$ cat src/rtl/uart_rcv_pkg.sv
// Shared definitions for the 8N1 serial receiver: state encoding and
// the oversampling tick divider computation.
package uart_rcv_pkg;

  typedef enum logic [2:0] {
    ST_IDLE  = 3'd0,
    ST_START = 3'd1,
    ST_DATA  = 3'd2,
    ST_STOP  = 3'd3,
    ST_BREAK = 3'd4
  } state_t;

  // Rounded clk cycles per oversample tick.
  function automatic int calc_div(input int clock, input int baud, input int oversample);
    return (clock + (baud * oversample) / 2) / (baud * oversample);
  endfunction

endpackage

$ cat src/rtl/uart_rx_tick.sv
// Free-running oversample tick divider: counts 0..DIV-1 and flags DIV-1.
module uart_rx_tick #(
  parameter int DIV = 13
) (
  input  logic clk,
  input  logic reset_n,
  output logic tick
);

  localparam int CW = (DIV > 1) ? $clog2(DIV) : 1;
  localparam logic [CW-1:0] LAST = CW'(DIV - 1);

  logic [CW-1:0] cnt;

  always_ff @(posedge clk or negedge reset_n) begin
    if (!reset_n)         cnt <= '0;
    else if (cnt == LAST) cnt <= '0;
    else                  cnt <= cnt + 1'b1;
  end

  assign tick = (cnt == LAST);

endmodule

$ cat src/rtl/uart_rcv.sv
// 8N1 serial receiver with oversampled mid-bit sampling and break handling.
//   state    | meaning
//   ST_IDLE  | line idle, looking for a low sample on a tick
//   ST_START | counting to mid start bit to confirm it is not a glitch
//   ST_DATA  | sampling 8 data bits, LSB first, one per bit time
//   ST_STOP  | sampling the stop bit; high delivers the byte, low is a framing error
//   ST_BREAK | line held low after a framing error; wait for it to return high
module uart_rcv
  import uart_rcv_pkg::*;
#(
  parameter int BAUD       = 115200,
  parameter int CLOCK      = 12_000_000,
  parameter int OVERSAMPLE = 8
) (
  input  logic       clk,
  input  logic       reset_n,
  input  logic       rx,
  output logic [7:0] data,
  output logic       valid,
  output logic       ferr,
  output logic       busy
);

  localparam int DIV = calc_div(CLOCK, BAUD, OVERSAMPLE);
  localparam int CW  = $clog2(OVERSAMPLE);
  localparam logic [CW-1:0] HALF = CW'(OVERSAMPLE / 2);
  localparam logic [CW-1:0] LAST = CW'(OVERSAMPLE - 1);

  logic          tick;
  logic [1:0]    sync_q;
  logic          rx_s;
  state_t        state, state_n;
  logic [CW-1:0] cnt, cnt_n;
  logic [2:0]    bitn, bitn_n;
  logic [7:0]    shreg, shreg_n;
  logic [7:0]    data_n;
  logic          valid_n, ferr_n;

  uart_rx_tick #(.DIV(DIV)) u_tick (
    .clk     (clk),
    .reset_n (reset_n),
    .tick    (tick)
  );

  // Synchronizer resets to idle-high so reset release never looks like a start edge.
  always_ff @(posedge clk or negedge reset_n) begin
    if (!reset_n) sync_q <= 2'b11;
    else          sync_q <= {sync_q[0], rx};
  end

  assign rx_s = sync_q[1];

  always_ff @(posedge clk or negedge reset_n) begin
    if (!reset_n) begin
      state <= ST_IDLE;
      cnt   <= '0;
      bitn  <= '0;
      shreg <= '0;
      data  <= '0;
      valid <= 1'b0;
      ferr  <= 1'b0;
    end else begin
      state <= state_n;
      cnt   <= cnt_n;
      bitn  <= bitn_n;
      shreg <= shreg_n;
      data  <= data_n;
      valid <= valid_n;
      ferr  <= ferr_n;
    end
  end

  always_comb begin
    state_n = state;
    cnt_n   = cnt;
    bitn_n  = bitn;
    shreg_n = shreg;
    data_n  = data;
    valid_n = 1'b0;
    ferr_n  = 1'b0;
    if (tick) begin
      case (state)
        ST_IDLE: begin
          if (!rx_s) begin
            state_n = ST_START;
            cnt_n   = CW'(1);
          end
        end
        ST_START: begin
          if (cnt == HALF) begin
            cnt_n = '0;
            if (!rx_s) begin
              state_n = ST_DATA;
              bitn_n  = '0;
            end else begin
              state_n = ST_IDLE;
            end
          end else begin
            cnt_n = cnt + 1'b1;
          end
        end
        ST_DATA: begin
          if (cnt == LAST) begin
            cnt_n   = '0;
            shreg_n = {rx_s, shreg[7:1]};
            bitn_n  = bitn + 3'd1;
            if (bitn == 3'd7) state_n = ST_STOP;
          end else begin
            cnt_n = cnt + 1'b1;
          end
        end
        ST_STOP: begin
          if (cnt == LAST) begin
            cnt_n = '0;
            if (rx_s) begin
              data_n  = shreg;
              valid_n = 1'b1;
              state_n = ST_IDLE;
            end else begin
              ferr_n  = 1'b1;
              state_n = ST_BREAK;
            end
          end else begin
            cnt_n = cnt + 1'b1;
          end
        end
        ST_BREAK: begin
          if (rx_s) state_n = ST_IDLE;
        end
        default: state_n = ST_IDLE;
      endcase
    end
  end

  assign busy = (state != ST_IDLE);

endmodule

$ cat config.mk
export PLATFORM = ihp-sg13g2
export DESIGN_NAME = uart_rcv
export DESIGN_NICKNAME = d
export VERILOG_FILES = /design/src/rtl/uart_rcv_pkg.sv /design/src/rtl/uart_rx_tick.sv /design/src/rtl/uart_rcv.sv
export SDC_FILE = /design/constraint.sdc
export NUM_CORES = 1
export LEC_CHECK = 0
export ABC_CLOCK_PERIOD_IN_PS = 1400
export BUFFER_PORTS_ARGS = -buffer_cell sg13g2_buf_2
export CAP_MARGIN = 20
export CORE_MARGIN = 30
export CORE_UTILIZATION = 42
export DETAILED_ROUTE_END_ITERATION = 10
export PLACE_DENSITY = 0.62
export SKIP_CTS_REPAIR_TIMING = 1
export SLEW_MARGIN = 20
export SYNTH_ARGS = -nofsm -noshare
export SYNTH_HDL_FRONTEND = slang
export SYNTH_HIERARCHICAL = 1
export SYNTH_SLANG_ARGS = --single-unit
$ cat constraint.sdc
create_clock -name clk -period 1.4 [get_ports clk]
set_clock_uncertainty 0.2 [all_clocks]
set_input_delay 0.14 -clock clk [delete_from_list [all_inputs] [get_ports clk]]
set_output_delay 0.14 -clock clk [all_outputs]
set_load 0.02 [all_outputs]
==> reports/results.ini <==
[critical_path]
reg2reg_depth = 8
rrSetupSlack_ns = 0.06
worstPathRequired_ns = 1.30
path_cells = nand2b_2, nor3_2, buf_2, nand2b_1, a221oi_1, buf_2, nand2b_1, nand3_1
crit_start = u_tick/cnt[0]
critPathKind = reg2reg
cp-end-kind = register
reg2reg_to = bitn[2]
cp_max_fo = 4
r2r_start = u_tick/cnt[0]
critPathArrivalTime_ns = 1.24
crit_path_end = bitn[2]
cp_slowest_cell = dfrbpq_1
slowest_delay_ns = 0.18
crit_path_start_kind = register

[synthesis]
synth_fp_nets = 135
syn_area_sq_mm = 0.00266
ys_seq_area_frac = 0.607
synthCells = 132
synth.ff_latch_count = 33
ys_warn_count = 4
yosysUniqueCellTypes = 24
synth_top_area_cell = dfrbpq_1
synth.avg_cell_area_sq_um = 20.2
ys_top_cells_by_area = dfrbpq_1 61%, mux2_1 11%, o21ai_1 3.4%
synth_top_area_frac = 0.607

[floorplanning]
die_h_microns = 140
io_pins = 14
fp.dieW_microns = 140
initial_utilization = 0.424
core_sq_mm = 0.00629
dieArea_sq_mm = 0.0195
tap_cells = 0
core.rowCount = 21

[power]
p_switching_uw = 343
total_power_uw = 1960
clock_power_share = 0.246
pwr-share-seq = 0.677
swShare = 0.175
cellInternalPower_uw = 1620
max-vdd-ir-drop_v = 0.00324
share_comb_of_total_power = 0.077
power_density_mw_per_mm2 = 628
p_leak_uw = 0.214

[clock_network]
cts_num_sinks = 33
cts_buffer_depth = 2
htreeDepth = 3
clk_pin_slew_ns = 0.04
root_buffer = buf_4
numCtsBuffers = 9
cts_tree = built
clkLatencyLatePin_ns = 0.22

[grt]
grt_max_degree = 9
antenna_found_initial = 0
grt_pass1_vias = 1101
overflow = 0
grt_use_total = 0.0314
grt_first_pass_wirelength_mm = 6.75

[sta]
finalHoldViolations = 1
final_max_slew_viol_count = 0
rsz0062_at_grt = no
setup_viol = 0
period_needed_ns = 1.34
worstMarginPinSlew_ns = 0.225
holdWs_ns = -0.00439
max_freq_mhz = 747
slew_headroom = 0.910
drv_fanout = 0
fin_crit_sh = 0.956

[finish]
num_antenna_cells = 0
final_common_cell = dfrbpq_1
final_layout_size_suffix_gt1_frac = 0.178
final_nets = 178
mostFrequentLayoutCells = 32 x dfrbpq_1, 16 x mux2_1, 16 x buf_2
area_growth_pct = 17.4
finish.utilization = 0.497

[detailed_routing]
vias_per_cell = 5.98
postRouteAntennaNets = 0
route.detailed.drc = 0
drt-metal2-wl_mm = 2.37
vias = 1077
first_pass_iters = 4
drt_wl_total_mm = 4.27
wl_per_cell_microns = 23.7
drt_iter0_markers = 39
wl_metal3_mm = 1.85
wl_metal4_microns = 51

[hold_path]
hp-class = reg2reg

[outcome]
violations = hold timing
status = finished, violations left

[placement]
hpwl_mm = 3.14
gp_congestion = 0.501
io_buffers = 13

[job]
cap_viol_max_count = 0

==> critical path: cells and delay by family, from the launching register on <==
| family | cells | cell delay (ns) |
|---|---|---|
| AO/OA/AOI/OAI | 1 | 0.13 |
| buffers and inverters | 2 | 0.24 |
| flip-flops | 1 | 0.18 |
| AND/OR/NAND/NOR | 5 | 0.47 |
==> registers in the layout, summed over array words and instances (netlist names) <==
signal	flops
state	3
data	8
shreg	8
bitn	3
valid	1
ferr	1
cnt	3
sync_q	2
u_tick/cnt	4
==> power groups by stage <==
stage | Clock (uW) | Sequential (uW) | Combinational (uW)
2_1_floorplan | 0 | 1340 | 90.3
3_3_place_gp | 0 | 1340 | 139
3_5_place_dp | 0 | 1340 | 144
4_1_cts | 496 | 1330 | 144
5_1_grt | 537 | 1330 | 167
6_report | 484 | 1330 | 151
==> metal layers <==
metal | track usage | share of wire | vias to the layer above
Metal1 | - | - | 581
Metal2 | 0.0783 | 0.56 | 478
Metal3 | 0.0503 | 0.43 | 18
Metal4 | 0 | 0.012 | 0
Metal5 | 0 | 0 | -
==> synthesized netlist by cell type <==
cell / count
nand2_1: 8
buf_4: 1
nand4_1: 2
buf_2: 1
o21ai_1: 10
nand3_1: 9
dfrbpq_1: 33
nor2b_2: 1
xor2_1: 1
nor3_1: 5
or2_1: 3
a21o_1: 4
nor2b_1: 1
and3_1: 1
a21oi_1: 6
a221oi_1: 1
mux2_1: 16
a22oi_1: 2
nand2b_1: 9
and3_2: 1
inv_1: 6
nor2_1: 8
nand2b_2: 1
and2_1: 2
==> logic make-up after synthesis <==
kind of cell / synth area share
xor+xnor: 0.00545
flops: 0.607
compound gates: 0.0872
mux: 0.109
simple gates: 0.170
buf+inv: 0.0211
==> worst min path at each step <==
| stage | cells past startpoint | start | to | slack (ns) |
|---|---|---|---|---|
| floorplan | 0 | sync_q[0] | sync_q[1] | -0.02 |
| global placement | 0 | sync_q[0] | sync_q[1] | -0.02 |
| detailed placement | 0 | sync_q[0] | sync_q[1] | -0.01 |
| CTS | 2 | rx | sync_q[0] | -0.18 |
| global route | 0 | sync_q[0] | sync_q[1] | 0.009 |
| finish | 0 | sync_q[0] | sync_q[1] | -0.004 |
==> through the flow <==
stage | cell area [sq um] | std cells | worst slack [ns] | setup TNS (ns) | hold WS, ns
after CTS | 3050 | 176 | -0.0378 | -0.0378 | -0.183
after detailed placement | 2880 | 160 | -0.0206 | -0.0206 | -0.0135
final | 3130 | 180 | 0.0614 | 0 | -0.00439
after global routing | 3130 | 180 | 0.00764 | 0 | 0.00912
after floorplan | 2660 | 132 | 0.0216 | 0 | -0.0164
after global placement | 2880 | 160 | 0.0344 | 0 | -0.0157
==> cell type report <==
cell class / instances / area, sq um
fillers: 353 / 3160
flip-flops and latches: 33 / 1620
multi-input cells: 91 / 1010
repair buffers: 34 / 301
clock buffers: 9 / 131
clock inverters: 7 / 38.1
inverters: 6 / 32.7
(Power assumes the default switching activity.)
